The PDK used here is ASAP7 with modified .lib files: the timing, capacitance and power values were changed, while the .lef, .gds and wire RC files are unchanged. All results below are for the modified .lib, and differ from what the original PDK gives.

### config.mk
export PLATFORM = asap7
export DESIGN_NAME = arbiter_2_to_1
export DESIGN_NICKNAME = d
export VERILOG_FILES = /design/src/rtl/noc_pkg.sv /design/src/rtl/arbiter_2_to_1_rr_pick2.sv /design/src/rtl/arbiter_2_to_1.sv
export SDC_FILE = /design/constraint.sdc
export NUM_CORES = 1
export LEC_CHECK = 0
export BC_NLDM_LIB_FILES = /design/modified/asap7sc7p5t_AO_RVT_FF_nldm_211120.lib /design/modified/asap7sc7p5t_INVBUF_RVT_FF_nldm_220122.lib /design/modified/asap7sc7p5t_OA_RVT_FF_nldm_211120.lib /design/modified/asap7sc7p5t_SIMPLE_RVT_FF_nldm_211120.lib /design/modified/asap7sc7p5t_SEQ_RVT_FF_nldm_220123.lib
export BUFFER_PORTS_ARGS = -buffer_cell BUFx2_ASAP7_75t_R
export CAP_MARGIN = 20
export CORE_MARGIN = 1
export CORE_UTILIZATION = 46
export CORNER = BC
export DETAILED_ROUTE_END_ITERATION = 12
export PLACE_DENSITY_LB_ADDON = 0.3
export SLEW_MARGIN = 30
export SYNTH_ARGS = -nofsm -noshare
export SYNTH_HDL_FRONTEND = slang
export SYNTH_SLANG_ARGS = --single-unit
export TNS_END_PERCENT = 10
### constraint.sdc
# times in ps, capacitances in fF
create_clock -name clk -period 335 [get_ports clk]
set_input_delay 67 -clock clk [delete_from_list [all_inputs] [get_ports clk]]
set_output_delay 67 -clock clk [all_outputs]
set_load 0.5 [all_outputs]
### src/rtl/noc_pkg.sv
// noc_pkg: packet width and type shared across the tree NoC router.
package noc_pkg;
  localparam int WIDTH_PACKET = 14;
  typedef logic [WIDTH_PACKET-1:0] packet_t;
endpackage

### src/rtl/arbiter_2_to_1_rr_pick2.sv
// rr_pick2: combinational two-way round-robin grant; last=1 means requester 1 won last time.
module rr_pick2 (
  input  logic [1:0] req,
  input  logic       last,
  output logic [1:0] gnt
);
  always_comb begin
    gnt[0] = req[0] && (!req[1] || last);
    gnt[1] = req[1] && (!req[0] || !last);
  end
endmodule

### src/rtl/arbiter_2_to_1.sv
// arbiter_2_to_1: merges two packet streams onto one link through a single output register.
module arbiter_2_to_1
  import noc_pkg::*;
#(
  parameter int WIDTH = WIDTH_PACKET
) (
  input  logic             clk,
  input  logic             rst,
  input  logic [WIDTH-1:0] in1_data,
  input  logic             in1_valid,
  output logic             in1_ready,
  input  logic [WIDTH-1:0] in2_data,
  input  logic             in2_valid,
  output logic             in2_ready,
  output logic [WIDTH-1:0] out_data,
  output logic             out_valid,
  input  logic             out_ready
);
  logic [WIDTH-1:0] out_data_q, out_data_d;
  logic             out_valid_q, out_valid_d;
  logic             last_q, last_d;
  logic [1:0]       gnt;
  logic             slot_free, acc1, acc2;
  rr_pick2 u_pick (
    .req  ({in2_valid, in1_valid}),
    .last (last_q),
    .gnt  (gnt)
  );
  // rst gates the readies so nothing is accepted in the reset cycle
  always_comb begin
    slot_free   = !out_valid_q || out_ready;
    in1_ready   = !rst && slot_free && gnt[0];
    in2_ready   = !rst && slot_free && gnt[1];
    acc1        = in1_valid && in1_ready;
    acc2        = in2_valid && in2_ready;
    out_data_d  = acc1 ? in1_data : acc2 ? in2_data : out_data_q;
    out_valid_d = (acc1 || acc2) ? 1'b1 : (out_valid_q && out_ready) ? 1'b0 : out_valid_q;
    last_d      = acc1 ? 1'b0 : acc2 ? 1'b1 : last_q;
  end
  always_ff @(posedge clk) begin
    if (rst) begin
      out_data_q  <= '0;
      out_valid_q <= 1'b0;
      last_q      <= 1'b1;
    end else begin
      out_data_q  <= out_data_d;
      out_valid_q <= out_valid_d;
      last_q      <= last_d;
    end
  end
  assign out_data  = out_data_q;
  assign out_valid = out_valid_q;
endmodule

### asap7_excerpts/config.mk
# Some lines of asap7/config.mk
# The design's config.mk overrides what is set with ?=.
export DONT_USE_CELLS          = *x1p*_ASAP7* *xp*_ASAP7*
export DONT_USE_CELLS          += SDF* ICG*
export IO_PLACER_H             ?= M4
export IO_PLACER_V             ?= M5
export MIN_ROUTING_LAYER       ?= M2
export MIN_CLK_ROUTING_LAYER   ?= M4
export MAX_ROUTING_LAYER       ?= M7
### asap7_excerpts/tech.lef
# Some lines of asap7/lef/asap7_tech_1x_201209.lef
LAYER M1
  TYPE ROUTING ;
  DIRECTION VERTICAL ;
  PITCH 0.036 ;
  WIDTH 0.018 ;
END M1
LAYER M2
  TYPE ROUTING ;
  DIRECTION HORIZONTAL ;
  WIDTH 0.018 ;
  PITCH 0.045 0.036 ;
END M2
LAYER M3
  TYPE ROUTING ;
  DIRECTION VERTICAL ;
  PITCH 0.036 ;
  WIDTH 0.018 ;
END M3
LAYER M4
  TYPE ROUTING ;
  DIRECTION HORIZONTAL ;
  PITCH 0.048 ;
  WIDTH 0.024 ;
END M4
LAYER M5
  TYPE ROUTING ;
  DIRECTION VERTICAL ;
  PITCH 0.048 ;
  WIDTH 0.024 ;
END M5
LAYER M6
  TYPE ROUTING ;
  DIRECTION HORIZONTAL ;
  PITCH 0.064 ;
  WIDTH 0.032 ;
END M6
LAYER M7
  TYPE ROUTING ;
  DIRECTION VERTICAL ;
  PITCH 0.064 ;
  WIDTH 0.032 ;
  TYPE ROUTING ;
  DIRECTION VERTICAL ;
END M7
# Some lines of asap7/lef/asap7sc7p5t_28_R_1x_220121a.lef
SITE asap7sc7p5t
  CLASS CORE ;
  SIZE 0.054 BY 0.270 ;
END asap7sc7p5t
### asap7_excerpts/setRC.tcl
# Some lines of asap7/setRC.tcl
# kohm/um and fF/um, for estimates until the routed wires are extracted.
set_layer_rc -layer M2 -resistance 4.62311E-02 -capacitance 1.84542E-01
set_layer_rc -layer M3 -resistance 3.63251E-02 -capacitance 1.53955E-01
set_layer_rc -layer M4 -resistance 2.03083E-02 -capacitance 1.89434E-01
set_layer_rc -layer M5 -resistance 1.93005E-02 -capacitance 1.71593E-01
set_layer_rc -layer M6 -resistance 1.18619E-02 -capacitance 1.76146E-01
set_layer_rc -layer M7 -resistance 1.25311E-02 -capacitance 1.47030E-01
set_wire_rc -signal -resistance 3.23151E-02 -capacitance 1.73323E-01
set_wire_rc -clock -resistance 5.13971E-02 -capacitance 1.44549E-01
### asap7_excerpts/modified/cells.lib
/* modified .lib (not the original values) */
/* Excerpt of the modified library that the flow read. It holds, for a selection of cell families,
   the type with the most total area after synthesis of the first run. Some cells of the worst setup
   path after layout of the first run are included. Delay tables are given for some arcs of that
   path, cut to the rows and columns near its slews and loads. The other tables are samples, cut to
   their first index points. All files have the units and conditions of the first. Other cells,
   attributes and tables are omitted. */
/* /design/modified/asap7sc7p5t_AO_RVT_FF_nldm_211120.lib (modified) */
library (asap7sc7p5t_AO_RVT_FF_nldm_211120) {
  delay_model : table_lookup;
  capacitive_load_unit (1,ff);
  leakage_power_unit : "1pW";
  time_unit : "1ps";
  voltage_unit : "1V";
  nom_voltage : 0.77;
  lu_table_template (delay_template_7x7_x1) {
    variable_1 : input_net_transition;
    variable_2 : total_output_net_capacitance;
  }
  cell (AO21x1_ASAP7_75t_R) {
    area : 0.08748;
    leakage_power () {
      value : 68.0725;
    }
    pin (Y) {
      direction : output;
      function : "(A1 * A2) + (B)";
      max_capacitance : 46.08;
      timing () {
        related_pin : "A1";
        timing_sense : positive_unate;
        timing_type : combinational;
        cell_rise (delay_template_7x7_x1) {
          index_1 ("5, 10, 20");
          index_2 ("0.72, 1.44, 2.88");
          values ( \
            "20.7963, 24.6328, 31.5045", \
            "22.2771, 26.1198, 32.9824", \
            "24.7288, 28.6418, 35.5774" \
          );
        }
      }
    }
    pin (A1) {
      direction : input;
      capacitance : 0.843211;
    }
    pin (A2) {
      direction : input;
      capacitance : 0.862475;
    }
    pin (B) {
      direction : input;
      capacitance : 0.86287;
    }
  }
}
/* /design/modified/asap7sc7p5t_INVBUF_RVT_FF_nldm_220122.lib (modified) */
library (asap7sc7p5t_INVBUF_RVT_FF_nldm_211120) {
  lu_table_template (delay_template_7x7_x1) {
    variable_1 : input_net_transition;
    variable_2 : total_output_net_capacitance;
  }
  cell (BUFx12f_ASAP7_75t_R) {
    area : 0.26244;
    leakage_power () {
      value : 433.144;
    }
    pin (Y) {
      direction : output;
      function : "A";
      max_capacitance : 368.64;
    }
    pin (A) {
      direction : input;
      capacitance : 3.2782;
    }
  }
  cell (BUFx2_ASAP7_75t_R) {
    area : 0.0729;
    pin (Y) {
      direction : output;
      function : "A";
      max_capacitance : 92.16;
      timing () {
        related_pin : "A";
        timing_sense : positive_unate;
        timing_type : combinational;
        cell_rise (delay_template_7x7_x1) {
          index_1 ("10, 20");
          index_2 ("1.44, 2.88");
          values ( \
            "21.5625, 25.0228", \
            "25.6616, 29.1003" \
          );
        }
      }
    }
    pin (A) {
      direction : input;
      capacitance : 0.727073;
    }
  }
  cell (INVx1_ASAP7_75t_R) {
    area : 0.04374;
    leakage_power () {
      value : 42.0749;
    }
    pin (Y) {
      direction : output;
      function : "!A";
      max_capacitance : 46.08;
    }
    pin (A) {
      direction : input;
      capacitance : 0.813622;
    }
  }
  cell (INVx6_ASAP7_75t_R) {
    area : 0.11664;
    pin (Y) {
      direction : output;
      function : "!A";
      max_capacitance : 368.64;
      timing () {
        related_pin : "A";
        timing_sense : negative_unate;
        timing_type : combinational;
        cell_rise (delay_template_7x7_x1) {
          index_1 ("20, 40, 80, 160");
          index_2 ("5.76, 11.52");
          values ( \
            "14.9519, 20.6181", \
            "19.7947, 27.3663", \
            "26.5144, 36.6787", \
            "36.2697, 49.6309" \
          );
        }
      }
    }
    pin (A) {
      direction : input;
      capacitance : 4.60117;
    }
  }
}
/* /design/modified/asap7sc7p5t_OA_RVT_FF_nldm_211120.lib (modified) */
library (asap7sc7p5t_OA_RVT_FF_nldm_211120) {
  lu_table_template (delay_template_7x7_x1) {
    variable_1 : input_net_transition;
    variable_2 : total_output_net_capacitance;
  }
  power_lut_template (power_template_7x7_x1) {
    variable_1 : input_transition_time;
    variable_2 : total_output_net_capacitance;
  }
  cell (OA211x2_ASAP7_75t_R) {
    area : 0.11664;
    leakage_power () {
      value : 109.87;
    }
    pin (Y) {
      direction : output;
      function : "(A1 * B * C) + (A2 * B * C)";
      max_capacitance : 92.16;
      timing () {
        related_pin : "A1";
        timing_sense : positive_unate;
        timing_type : combinational;
        cell_rise (delay_template_7x7_x1) {
          index_1 ("5, 10, 20");
          index_2 ("1.44, 2.88");
          values ( \
            "19.7462, 22.6884", \
            "21.1943, 24.0389", \
            "23.9823, 26.896" \
          );
        }
      }
      internal_power () {
        related_pin : "C";
        when : "(!A1 * A2 * B)";
        rise_power (power_template_7x7_x1) {
          index_1 ("5, 10, 20");
          index_2 ("1.44, 2.88, 5.76");
          values ( \
            "0.432949, 0.444267, 0.461688", \
            "0.428934, 0.439869, 0.45744", \
            "0.423951, 0.433189, 0.438577" \
          );
        }
      }
    }
    pin (A1) {
      direction : input;
      capacitance : 0.551989;
    }
    pin (A2) {
      direction : input;
      capacitance : 0.581827;
    }
    pin (B) {
      direction : input;
      capacitance : 0.445757;
    }
    pin (C) {
      direction : input;
      capacitance : 0.456206;
    }
  }
}
/* /design/modified/asap7sc7p5t_SIMPLE_RVT_FF_nldm_211120.lib (modified) */
library (asap7sc7p5t_SIMPLE_RVT_FF_nldm_250407) {
  lu_table_template (delay_template_7x7) {
    variable_1 : input_net_transition;
    variable_2 : total_output_net_capacitance;
  }
  power_lut_template (power_template_7x7) {
    variable_1 : input_transition_time;
    variable_2 : total_output_net_capacitance;
  }
  cell (AND2x2_ASAP7_75t_R) {
    area : 0.08748;
    cell_leakage_power : 62.1449;
    leakage_power () {
      value : 62.1449;
    }
    pin (Y) {
      direction : output;
      function : "(A * B)";
      max_capacitance : 92.16;
      timing () {
        related_pin : "A";
        timing_sense : positive_unate;
        timing_type : combinational;
        cell_fall (delay_template_7x7) {
          index_1 ("40, 80");
          index_2 ("1.44, 2.88");
          values ( \
            "33.3585, 36.4933", \
            "43.2782, 46.6746" \
          );
        }
      }
      internal_power () {
        related_pin : "B";
        rise_power (power_template_7x7) {
          index_1 ("5, 10");
          index_2 ("1.44, 2.88, 5.76");
          values ( \
            "0.923958, 0.954813, 0.98451", \
            "0.909987, 0.936957, 0.969659" \
          );
        }
      }
    }
    pin (A) {
      direction : input;
      capacitance : 0.571182;
    }
    pin (B) {
      direction : input;
      capacitance : 0.582781;
    }
  }
  cell (NAND2x1_ASAP7_75t_R) {
    area : 0.08748;
    cell_leakage_power : 48.9253;
    leakage_power () {
      value : 48.9253;
    }
    pin (Y) {
      direction : output;
      function : "(!A) + (!B)";
      max_capacitance : 46.08;
      timing () {
        related_pin : "A";
        timing_sense : negative_unate;
        timing_type : combinational;
        cell_rise (delay_template_7x7) {
          index_1 ("5, 10, 20");
          index_2 ("0.72, 1.44, 2.88");
          values ( \
            "10.9345, 13.7577, 19.2455", \
            "13.2455, 16.0856, 21.6108", \
            "17.335, 20.7142, 26.4572" \
          );
        }
      }
    }
    pin (A) {
      direction : input;
      capacitance : 1.23004;
    }
    pin (B) {
      direction : input;
      capacitance : 1.23183;
    }
  }
  cell (NOR2x1_ASAP7_75t_R) {
    area : 0.08748;
    cell_leakage_power : 39.4507;
    leakage_power () {
      value : 39.4507;
    }
    pin (Y) {
      direction : output;
      function : "(!A * !B)";
      max_capacitance : 46.08;
      timing () {
        related_pin : "A";
        timing_sense : negative_unate;
        timing_type : combinational;
        cell_rise (delay_template_7x7) {
          index_1 ("5, 10, 20");
          index_2 ("0.72, 1.44, 2.88");
          values ( \
            "11.395, 14.5675, 20.7726", \
            "13.4417, 16.7155, 22.9517", \
            "16.0786, 19.9819, 26.9113" \
          );
        }
      }
    }
    pin (A) {
      direction : input;
      capacitance : 1.11123;
    }
    pin (B) {
      direction : input;
      capacitance : 1.12627;
    }
  }
  cell (OR4x2_ASAP7_75t_R) {
    area : 0.11664;
    cell_leakage_power : 134.502;
    leakage_power () {
      value : 134.502;
    }
    pin (Y) {
      direction : output;
      function : "(A) + (B) + (C) + (D)";
      max_capacitance : 92.16;
      timing () {
        related_pin : "D";
        timing_sense : positive_unate;
        timing_type : combinational;
        cell_fall (delay_template_7x7) {
          index_1 ("5, 10");
          index_2 ("11.52, 23.04");
          values ( \
            "47.2536, 61.623", \
            "48.0306, 62.4086" \
          );
        }
      }
    }
    pin (A) {
      direction : input;
      capacitance : 0.683231;
    }
    pin (B) {
      direction : input;
      capacitance : 0.638529;
    }
    pin (C) {
      direction : input;
      capacitance : 0.63615;
    }
    pin (D) {
      direction : input;
      capacitance : 0.654904;
    }
  }
}
/* /design/modified/asap7sc7p5t_SEQ_RVT_FF_nldm_220123.lib (modified) */
library (asap7sc7p5t_SEQ_RVT_FF_nldm_220123) {
  lu_table_template (delay_template_7x7) {
    variable_1 : input_net_transition;
    variable_2 : total_output_net_capacitance;
  }
  power_lut_template (passive_power_template_7x1) {
    variable_1 : input_transition_time;
  }
  cell (DFFHQNx1_ASAP7_75t_R) {
    area : 0.2916;
    leakage_power () {
      value : 102.475;
    }
    pin (QN) {
      direction : output;
      function : "IQN";
      max_capacitance : 46.08;
      timing () {
        related_pin : "CLK";
        timing_sense : non_unate;
        timing_type : rising_edge;
        cell_fall (delay_template_7x7) {
          index_1 ("20, 40");
          index_2 ("0.72, 1.44, 2.88");
          values ( \
            "63.8067, 70.0579, 80.1586", \
            "70.6881, 76.92, 87.0184" \
          );
        }
      }
    }
    pin (CLK) {
      direction : input;
      capacitance : 0.621192;
      internal_power () {
        when : "(!D * !QN)";
        fall_power (passive_power_template_7x1) {
          index_1 ("5, 10");
          values ( \
            "0.970818, 0.962981" \
          );
        }
      }
    }
    pin (D) {
      direction : input;
      capacitance : 0.739406;
    }
    ff (IQN,IQNN) {
      clocked_on : "CLK";
      next_state : "!D";
    }
  }
}
The following results are with the modified .lib, not the original.
The excerpt's cells in the synthesized netlist of the first run
Instances and area: DFFHQNx1 (count 16, area of all instances 4.666 µm²); OA211x2 (count 14, area of all instances 1.633 µm²); AND2x2 (count 15, area of all instances 1.312 µm²); NAND2x1 (count 15, area of all instances 1.312 µm²); AO21x1 (count 14, area of all instances 1.225 µm²); INVx1 (count 17, area of all instances 0.744 µm²); BUFx12f (count 2, area of all instances 0.525 µm²); NOR2x1 (count 2, area of all instances 0.175 µm²); BUFx2 (count 2, area of all instances 0.146 µm²); OR4x2 (count 1, area of all instances 0.117 µm²); types not in the excerpt (8) (count 9, area of all instances 0.948 µm²); total (count 107, area of all instances 12.801 µm²).

Cell delays on the worst setup path of the routed design of the first run
With extracted wires. A load is pins plus wire; the timer also models wire resistance, so a delay can differ from the table's value at that load.

Path type: register to output. Clock arrival at the launching flip-flop: 52.2 ps.

Arcs: DFFHQNx1 (pins CLK->QN, transitions rise->fall, wire delay to the input 0.0 ps, input slew 33.2 ps, fanout 3, load 2.61 fF, arc delay 82.7 ps, arrival at the output 134.8 ps); AND2x2 (pins A->Y, transitions fall->fall, wire delay to the input 0.1 ps, input slew 41.5 ps, fanout 1, load 0.90 fF, arc delay 32.5 ps, arrival at the output 167.5 ps); OR4x2 (pins D->Y, transitions fall->fall, wire delay to the input 0.1 ps, input slew 9.4 ps, fanout 12, load 13.27 fF, arc delay 48.2 ps, arrival at the output 215.9 ps); INVx6 (pins A->Y, transitions fall->rise, wire delay to the input 4.3 ps, input slew 45.7 ps, fanout 2, load 2.20 fF, arc delay 15.8 ps, arrival at the output 235.9 ps); BUFx2 (pins A->Y, transitions rise->rise, wire delay to the input 0.3 ps, input slew 18.6 ps, fanout 1, load 0.71 fF, arc delay 23.3 ps, arrival at the output 259.6 ps).

Arrival: 259.6 ps. Data required time: 268.0 ps. Path slack: 8.4 ps.

The following results are with the modified .lib, not the original.
==> summary.txt, run 1 <==
Clock network
  – CTS H-Tree Depth: 1
  – CTS tree: built
  – CTS Buf Count: 3
  – Clock transition at the registers of the reported paths: roughly 34 ps
  – Longest Clk Path Bufs: 2
  – Clk Latency, worst-skew pair: around 52 ps
  – Clock sink count: 16
  – CTS Root Cell: BUFx2

Synthesis
  – Largest family of logic cells by synthesized area: compound AO/OA/AOI/OAI gates
  – Mapped cell area: between 10 and 15 sq um
  – #FFs+latches synth: 16
  – Compound-Gate Fraction of Synth Area: about 25%
  – XOR/XNOR Fraction of Synth Area: 0%
  – Synth Warn #: 1
  – Yosys cell types: 18
  – Post-synthesis sequential area ratio: between 30% and 40%
  – Mapped Nets: 140
  – Simple-gate area share of the yosys netlist: between 20% and 30%
  – Syn Inst Count: about 110
  – Adder-Cell Fraction of Synth Area: 0%
  – Avg Cell Area, Syn: around 0.12 sq um

Detailed routing
  – DRT iter0 DRCs: 51
  – First-pass DRT Iterations: 2
  – WL M3: roughly 120 um
  – Wire length on M2: 92 um
  – Wire per inst: approximately 1.4 um
  – Via count: 1,102
  – Detailed Route WL: between 200 and 300 um
  – Routed Antenna Nets: 0
  – Vias/cell: between 5 and 6
  – DR DRC count: 0
  – WL M4: 34 um
  – DR top layer: M5

Floorplanning
  – Num ports: 50
  – Site Rows: 19
  – Die ar.: about 53 sq um
  – Die Wd: roughly 7.3 um
  – Core footprint: roughly 27 sq um
  – Initial core utilization: a little under half
  – Die Y: 7.275 um

Critical path
  – Crit path kind: reg2out
  – Critical Path End Type: output port
  – Reg2reg end: out_data[11]$_SDFFE_PP0P_
  – Crit path max fanout: 12
  – Worst Path Arrival: 260 ps
  – Register-to-Register Path Depth: 6
  – Reg2reg setup slack: between 40 and 50 ps
  – Setup crit start kind: flop
  – CP startpoint: last_q$_SDFFE_PP1P_
  – Worst Path Required: about 270 ps
  – R2R Path Start: last_q$_SDFFE_PP1P_

Layout
  – Share of cells above drive strength 1: 58.13%
  – Fin util: between 60% and 70%
  – Final design instance area without fill: approximately 17 sq um
  – Nets@finish: approximately 200
  – Area Growth Syn to Fin: 36.34%
  – # diodes: 0
  – Commonest non-fill, non-tap cell in the layout: BUFx2
  – Commonest non-fill, non-tap cells in the layout: BUFx2, INVx1, DFFHQNx1

Pwr
  – Worst VDD drop: about 0.0057 V
  – NetSw: about 0.053 mW
  – Flop pwr share: a little under half
  – Sw Share: 22.63%
  – Power density cells: roughly 14,000 mW/mm^2
  – Total power draw: 0.2364 mW
  – Clock power share: roughly 20%
  – Combinational cell fraction of total power: ~33%
  – Internal: 0.1829 mW
  – P_leak: about 8.6 nW

Placed design
  – Detailed placer's ending HPWL: roughly 220 um
  – Routability cong.: ~0.48
  – DP Area: 16.78 sq um
  – PortBufs: 49

Global routing
  – Gr usage total: ~6.6%
  – Vias in the first global route: 1,111
  – Global-route wire length before repair: 430 um
  – GR Overflow Total: 0
  – Largest net degree at the start of global routing: 29

STA
  – Fmax: around 3.1 GHz
  – RSZ-0062 raised after global routing: no
  – Final min period: 326.6 ps
  – Hold Vio Cnt, Final: 0
  – Final Slew Violations: 0
  – Final clock skew: approximately 3.4 ps
  – Setup violators final: 0
  – Worst Tran Pin Value: between 50 and 60 ps
  – Post-route setup TNS: 0 ps
  – Tcrit/Tclk final: a little over nine tenths
  – Rel. slew slack: 81.58%

Worst hold path
  – Hold Path Cell Cnt: 2
  – Hold-critical path endpoint: out_valid$_SDFFE_PP0P_
  – Hold WC Path Type: in2reg
  – Hold wc startpoint: rst

Status
  – Status: complete, no violations

Job
  – Max-cap violations: 0
[cell families after synthesis]
| kind of cell | after synthesis |
|---|---|
| buffers and inverters | 24 |
| DFF | 16 |
| and+or+nand+nor | 36 |
| AOI/OAI and AO/OA | 31 |
[critical path, cell delays in order, from the launching register on]
cell	delay, ps
DFFHQNx1	83
AND2x2	33
OR4x2	48
INVx6	16
BUFx2	23
[area by class of cell]
class                      instances  area [sq um]
fill                             160         9.419
timing repair buffer              56         4.243
clock buffer                       3        0.2187
tap                               38         1.108
inverter                          18        0.8602
multi-input combinational         67         6.357
sequential                        16         4.666
[per-layer routing]
metal  global-route usage (%)  vias to the layer above
M7                          0                        -
M6                          0                        0
M3                      12.64                       82
M4                      2.518                       35
M1                          -                      452
M2                      12.45                      533
M5                      4.983                        0
[stage by stage]
stage	cells	hold WS, ps	setup WS (ps)
finish	198	25.13	8.358
global placement	190	79.40	42.06
global route	198	24.67	0.4690
CTS	194	25.27	0.9287
detailed placement	190	80.70	39.46
floorplan	107	58.27	77.31
[cells in the mapped netlist]
library cell | number | area (sq um)
DFFHQNx1 | 16 | 4.666
BUFx4f | 1 | 0.1166
BUFx2 | 2 | 0.1458
INVx5 | 1 | 0.1021
BUFx12f | 2 | 0.5249
AO21x1 | 14 | 1.225
INVx1 | 17 | 0.7436
AND2x2 | 15 | 1.312
AND3x1 | 1 | 0.08748
OA21x2 | 2 | 0.2041
OR3x1 | 1 | 0.08748
NAND2x1 | 15 | 1.312
OR2x2 | 1 | 0.08748
OA211x2 | 14 | 1.633
AOI21x1 | 1 | 0.1166
BUFx6f | 1 | 0.1458
OR4x2 | 1 | 0.1166
NOR2x1 | 2 | 0.1750
[power by group through the flow]
stage	combinational [mW]	sequential, mW	clock (mW)
final	0.0782	0.111	0.0473
after global routing	0.0807	0.111	0.0497
after CTS	0.0756	0.111	0.0474
after detailed placement	0.0745	0.114	0
after global placement	0.0740	0.114	0
after floorplan	0.0534	0.114	0
[registers in the layout (all words and copies together) (netlist names)]
signal,count
last_q,1
out_data,14
out_valid,1
[timing repair]
action                                  in CTS  in global routing
setup buffers                                1                  4
hold buffers                                 0                  0
endpoints found under the setup margin       1                  1
gates resized for setup                      1                  0
pin swaps                                    1                  1
[worst max path at each step]
stage	cells past startpoint	end
2_1_floorplan	6	out_data[0]$_SDFFE_PP0P_
3_3_place_gp	5	in1_ready
3_5_place_dp	5	in1_ready
4_1_cts	4	in1_ready
5_1_grt	4	in1_ready
6_report	4	in1_ready
Power figures use the tool's default switching activity.
==> run 2: changes to the inputs <==
MAX_ROUTING_LAYER = M5   (was unset)
The following results are with the modified .lib, not the original.
==> run 2 against run 1 <==
Against the previous run: non-clock buffer count shrank 2; total power is 0.55% lower; clock skew rose by 0.18 ps; cell area down 1.0%; setup slack lost 1.7 ps; highest routed layer unchanged; global-route usage is 2.0 points higher; via count fell by 2.9%; worst hold slack better by 0.81 ps; final cell count decreased by 1.0%.
==> summary.txt, run 2 (same netlist as run 1, synthesis figures left out) <==
Global routing
  – Largest net degree at the start of global routing: 29
  – Gr usage total: ~8.6%
  – Vias in the first global route: 1,137
  – Global-route wire length before repair: 449 um
  – GR Overflow Total: 0

STA
  – Fmax: 3.045 GHz
  – Hold Vio Cnt, Final: 0
  – Setup violators final: 0
  – Final Slew Violations: 0
  – Rel. slew slack: between 70 and 80%
  – Worst Tran Pin Value: between 60 and 70 ps
  – Hold_ws: between 20 and 30 ps
  – Final min period: around 330 ps
  – Post-route setup TNS: 0 ps
  – Final clock skew: about 3.6 ps
  – RSZ-0062 raised after global routing: no
  – Tcrit/Tclk final: just under 100%

Layout
  – Max reg flops: 14
  – FF/Latch Area: 4.666 sq um
  – Final design instance area without fill: approximately 17 sq um
  – Commonest non-fill, non-tap cell in the layout: BUFx2
  – Multi-input logic area: ~6.4 sq um
  – Layout fillers: roughly 150
  – Share of cells above drive strength 1: approximately 58%
  – Nets@finish: 193
  – Area Growth Syn to Fin: 34.97%
  – # diodes: 0
  – Commonest non-fill, non-tap cells in the layout: BUFx2, INVx1, DFFHQNx1

Pwr
  – Worst VDD drop: 0.006817 V
  – Total power draw: ~0.24 mW
  – P_leak: approximately 8.4 nW
  – Combinational cell fraction of total power: 33.0%
  – Internal: ~0.18 mW
  – Flop pwr share: around 47%
  – Clock power share: 19.9%
  – Power density cells: about 14,000 mW/mm^2
  – Sw Share: 22.44%
  – NetSw: around 0.053 mW

Detailed routing
  – Wire per inst: 1.367 um
  – Vias/cell: 5.459
  – Via count: ~1,100
  – Detailed Route WL: 268 um
  – DR DRC count: 0
  – DRT iter0 DRCs: 46
  – Routed Antenna Nets: 0
  – First-pass DRT Iterations: 2

Clock network
  – Longest Clk Path Bufs: 2
  – CTS Root Cell: BUFx2
  – Clock transition at the registers of the reported paths: 33 ps
  – Clk Latency, worst-skew pair: between 50 and 60 ps
  – CTS tree: built
  – Clock sink count: 16
  – CTS Buf Count: 3
  – CTS H-Tree Depth: 1

Critical path
  – R2R Path Start: out_valid$_SDFFE_PP0P_
  – Reg2reg setup slack: between 40 and 50 ps
  – Crit path kind: reg2out
  – Setup crit start kind: flop
  – Worst Path Required: 268 ps
  – Crit path max-delay family: simple AND/OR/NAND/NOR gates
  – Worst-path cell chain: NOR2x1 -> OR4x2 -> INVx6 -> BUFx2
  – Slowest stage delay, CP: 82 ps
  – Crit path max fanout: 16
  – Worst Path Arrival: around 260 ps
  – WP buf/inv: 2
  – Register-to-Register Path Depth: 6
  – Reg2reg end: out_data[4]$_SDFFE_PP0P_
  – Critical Path End Type: output port
  – Crit-path slowest cell: DFFHQNx1

Worst hold path
  – Hold Path Cell Cnt: 2
  – Hold WC Path Type: in2reg
  – Hold-critical path endpoint: out_valid$_SDFFE_PP0P_
  – Hold wc startpoint: rst

Placed design
  – DP Area: around 17 sq um
  – Routability cong.: 0.5318
  – Detailed placer's ending HPWL: between 200 and 250 um
  – PortBufs: 49

Floorplanning
  – Die Wd: between 7 and 8 um
  – Die Y: approximately 7.3 um
  – Site Rows: 19
  – Num ports: 50
  – Die ar.: 52.93 sq um
  – Core footprint: 26.87 sq um
  – Initial core utilization: 47.64%

Status
  – Status: complete, no violations

Job
  – Max-cap violations: 0
run 2: cell count changes in the layout (fill, tap and decap cells not counted), sizes merged:
cell  change
BUF       -2
run 2: layer usage:
metal | track usage [%] | wire, um
M2 | 13.49 | 96
M4 | 1.787 | 22
M7 | - | 0
M3 | 13.26 | 121
M5 | 3.654 | 28
M6 | - | 0
run 2: how the worst max path moves through the flow:
| stage | start | end | slack, ps | cells after the start |
|---|---|---|---|---|
| floorplan | out_valid$_SDFFE_PP0P_ | out_data[0]$_SDFFE_PP0P_ | 77 | 6 |
| global placement | in2_valid | in1_ready | 42 | 5 |
| global route | out_valid$_SDFFE_PP0P_ | in1_ready | 0.2 | 4 |
| finish | out_valid$_SDFFE_PP0P_ | in1_ready | 7 | 4 |
| CTS | out_valid$_SDFFE_PP0P_ | in1_ready | 7 | 4 |
| detailed placement | in2_valid | in1_ready | 40 | 5 |
run 2: area by class of cell:
cell class,instances,area share (%)
clock buffer,3,1.266
inverter,18,4.979
multi-input combinational,67,36.79
sequential,16,27.00
tap,38,6.414
timing repair buffer,54,23.54
run 2: power groups by stage:
stage	Combinational [mW]	Sequential, mW	Clock [mW]
2_1_floorplan	0.0534	0.114	0
3_3_place_gp	0.0740	0.114	0
3_5_place_dp	0.0744	0.115	0
4_1_cts	0.0777	0.111	0.0473
5_1_grt	0.0801	0.111	0.0488
6_report	0.0776	0.111	0.0468
run 2: stage by stage:
step	util (%)	setup slack [ps]	cells
after global placement	62.45	42.05	190
after CTS	64.30	7.095	196
after detailed placement	62.45	39.76	190
after floorplan	-	77.31	107
final	64.30	6.639	196
after global routing	64.30	0.1720	196
run 2: timing repair:
action | 4_1_cts | 5_1_grt
setup endpoints to repair | 1 | 0
hold buffers | 0 | 0
setup buffers | 3 | 0
gates resized for setup | 1 | 0
==> run 3: changes to the inputs <==
==> constraint.sdc (replaced) <==
# times in ps, capacitances in fF
create_clock -name clk -period 335 [get_ports clk]
set_input_delay 67 -clock clk [delete_from_list [all_inputs] [get_ports clk]]
set_output_delay 67 -clock clk [all_outputs]
set_load 10 [all_outputs]
The following results are with the modified .lib, not the original.
==> run 3 against run 2 <==
Against the previous run: sequential power hardly changed; clock-buffer cell count increased by 1; fmax rose by 2.3%; core utilization rose by 1.6 points; global-route usage decreased by 0.074 points; via count up 1.0%; cell area up 2.4%; critical path depth is the same; final cell count is 1.5% higher; clock skew shrank 0.46 ps; critical path type unchanged; largest cell class unchanged; highest routed layer unchanged.
==> summary.txt, run 3 (same netlist as run 1, synthesis figures left out) <==
Status
  – Status: complete, no violations

Detailed routing
  – Wire per inst: about 1.4 um
  – Detailed Route WL: approximately 280 um
  – DR DRC count: 0
  – First-pass DRT Iterations: 2
  – WL M3: roughly 130 um
  – Wire length on M2: around 95 um
  – Routed Antenna Nets: 0
  – DR top layer: M5
  – DRT iter0 DRCs: 12
  – Via count: 1,081
  – Vias/cell: approximately 5.4
  – WL M4: ~28 um

Pwr
  – Worst VDD drop: ~0.0076 V
  – Clock power share: about a quarter
  – P_leak: between 8 and 9 nW
  – Internal: roughly 0.21 mW
  – Total power draw: between 0.2 and 0.3 mW
  – Flop pwr share: between 30% and 40%
  – Sw Share: 26.88%
  – Power density cells: 16,110 mW/mm^2
  – NetSw: approximately 0.077 mW
  – Combinational cell fraction of total power: a little over a third

Layout
  – Nets@finish: between 150 and 200
  – Area Growth Syn to Fin: 38.27%
  – Fin util: roughly two thirds
  – Layout fillers: about 160
  – Commonest non-fill, non-tap cells in the layout: BUFx2, INVx1, DFFHQNx1
  – Share of cells above drive strength 1: between 50% and 60%
  – # diodes: 0
  – Max reg flops: 14
  – FF/Latch Area: 4.666 sq um
  – Commonest non-fill, non-tap cell in the layout: BUFx2
  – Multi-input logic area: approximately 6.4 sq um

Clock network
  – CTS tree: built
  – Clk Latency, worst-skew pair: between 50 and 60 ps
  – Longest Clk Path Bufs: 2
  – CTS Root Cell: BUFx2
  – Clock transition at the registers of the reported paths: between 30 and 40 ps
  – Clock sink count: 16
  – CTS H-Tree Depth: 1
  – CTS Buf Count: 3

STA
  – RSZ-0062 raised after global routing: no
  – Final clock skew: 3.142 ps
  – Tcrit/Tclk final: roughly 96%
  – Setup ws final: roughly 14 ps
  – Post-route setup TNS: 0 ps
  – Hold_ws: 26.58 ps
  – Final min period: approximately 320 ps
  – Final Slew Violations: 0
  – Fmax: 3.115 GHz
  – Worst Tran Pin Value: 59.96 ps
  – Setup violators final: 0
  – Rel. slew slack: about four fifths
  – Hold Vio Cnt, Final: 0

Critical path
  – Worst Path Required: 268 ps
  – Critical Path End Type: output port
  – Worst Path Arrival: between 200 and 300 ps
  – Setup crit start kind: flop
  – Crit path kind: reg2out
  – Crit path max fanout: 2

Floorplanning
  – Die Y: about 7.3 um
  – Initial core utilization: 47.64%
  – Site Rows: 19
  – Num ports: 50
  – Die ar.: about 53 sq um
  – Core footprint: 26.87 sq um
  – Die Wd: 7.275 um

Placed design
  – Detailed placer's ending HPWL: around 210 um
  – Dpl ws: around 45 ps
  – Routability cong.: 0.5313
  – PortBufs: 49

Global routing
  – Largest net degree at the start of global routing: 29
  – Gr usage total: under 10%
  – Global-route wire length before repair: between 400 and 500 um
  – GR Overflow Total: 0
  – Vias in the first global route: ~1,200

Worst hold path
  – Hold WC Path Type: in2reg

Job
  – Max-cap violations: 0
## run 3: cell types whose count changed in the layout (fill, tap and decap cells not counted)
cell and delta:
BUFx2 -1, BUFx3 +2, BUFx6f +1, BUFx8 +1
## run 3: power groups by stage
stage               Combinational, mW  Sequential, mW  Clock [mW]
floorplan                      0.0752           0.114           0
global placement               0.0970           0.114           0
detailed placement             0.0975           0.114           0
CTS                             0.100           0.111      0.0726
global route                    0.105           0.111      0.0743
finish                          0.102           0.111      0.0725
## run 3: final cells by class
type	instances	share of cell area (%)
multi-input combinational	67	35.91
sequential	16	26.36
timing repair buffer	56	24.38
tap	38	6.260
inverter	18	4.860
clock buffer	4	2.224
## run 3: worst paths after layout
check | startpoint | to | slack, ps | depth (start not counted)
setup reg to reg | last_q$_SDFFE_PP1P_ | out_data[8]$_SDFFE_PP0P_ | 71 | 6
setup / recovery | out_valid$_SDFFE_PP0P_ | in2_ready | 14 | 4
hold / removal | rst | out_valid$_SDFFE_PP0P_ | 27 | 2
hold reg to reg | out_data[4]$_SDFFE_PP0P_ | out_data[4]$_SDFFE_PP0P_ | 88 | 2
## run 3: stage by stage
step | cells | cell area (sq um)
after floorplan | 107 | 12.80
after global placement | 191 | 16.87
after detailed placement | 191 | 16.87
after CTS | 196 | 17.44
after global routing | 199 | 17.70
final | 199 | 17.70
## run 3: per-layer routing
layer / vias up / global-route usage (%)
M6: 0 / -
M5: 0 / 2.907
M3: 75 / 13.38
M2: 519 / 12.11
M7: - / -
M1: 453 / -
M4: 34 / 3.574
## run 3: worst max-delay path, stage by stage, from the launching register on
cell and delay [ps]:
DFFHQNx1 81, BUFx3 29, OR2x2 18, AND3x1 28
BUFx2 44
## run 3: what timing repair did
| item | in CTS | in global routing |
|---|---|---|
| setup endpoints to repair | 1 | 1 |
| gates resized for setup | 4 | 0 |
| hold buffers | 0 | 0 |
| pin swaps | 1 | 0 |
| setup buffers | 1 | 3 |
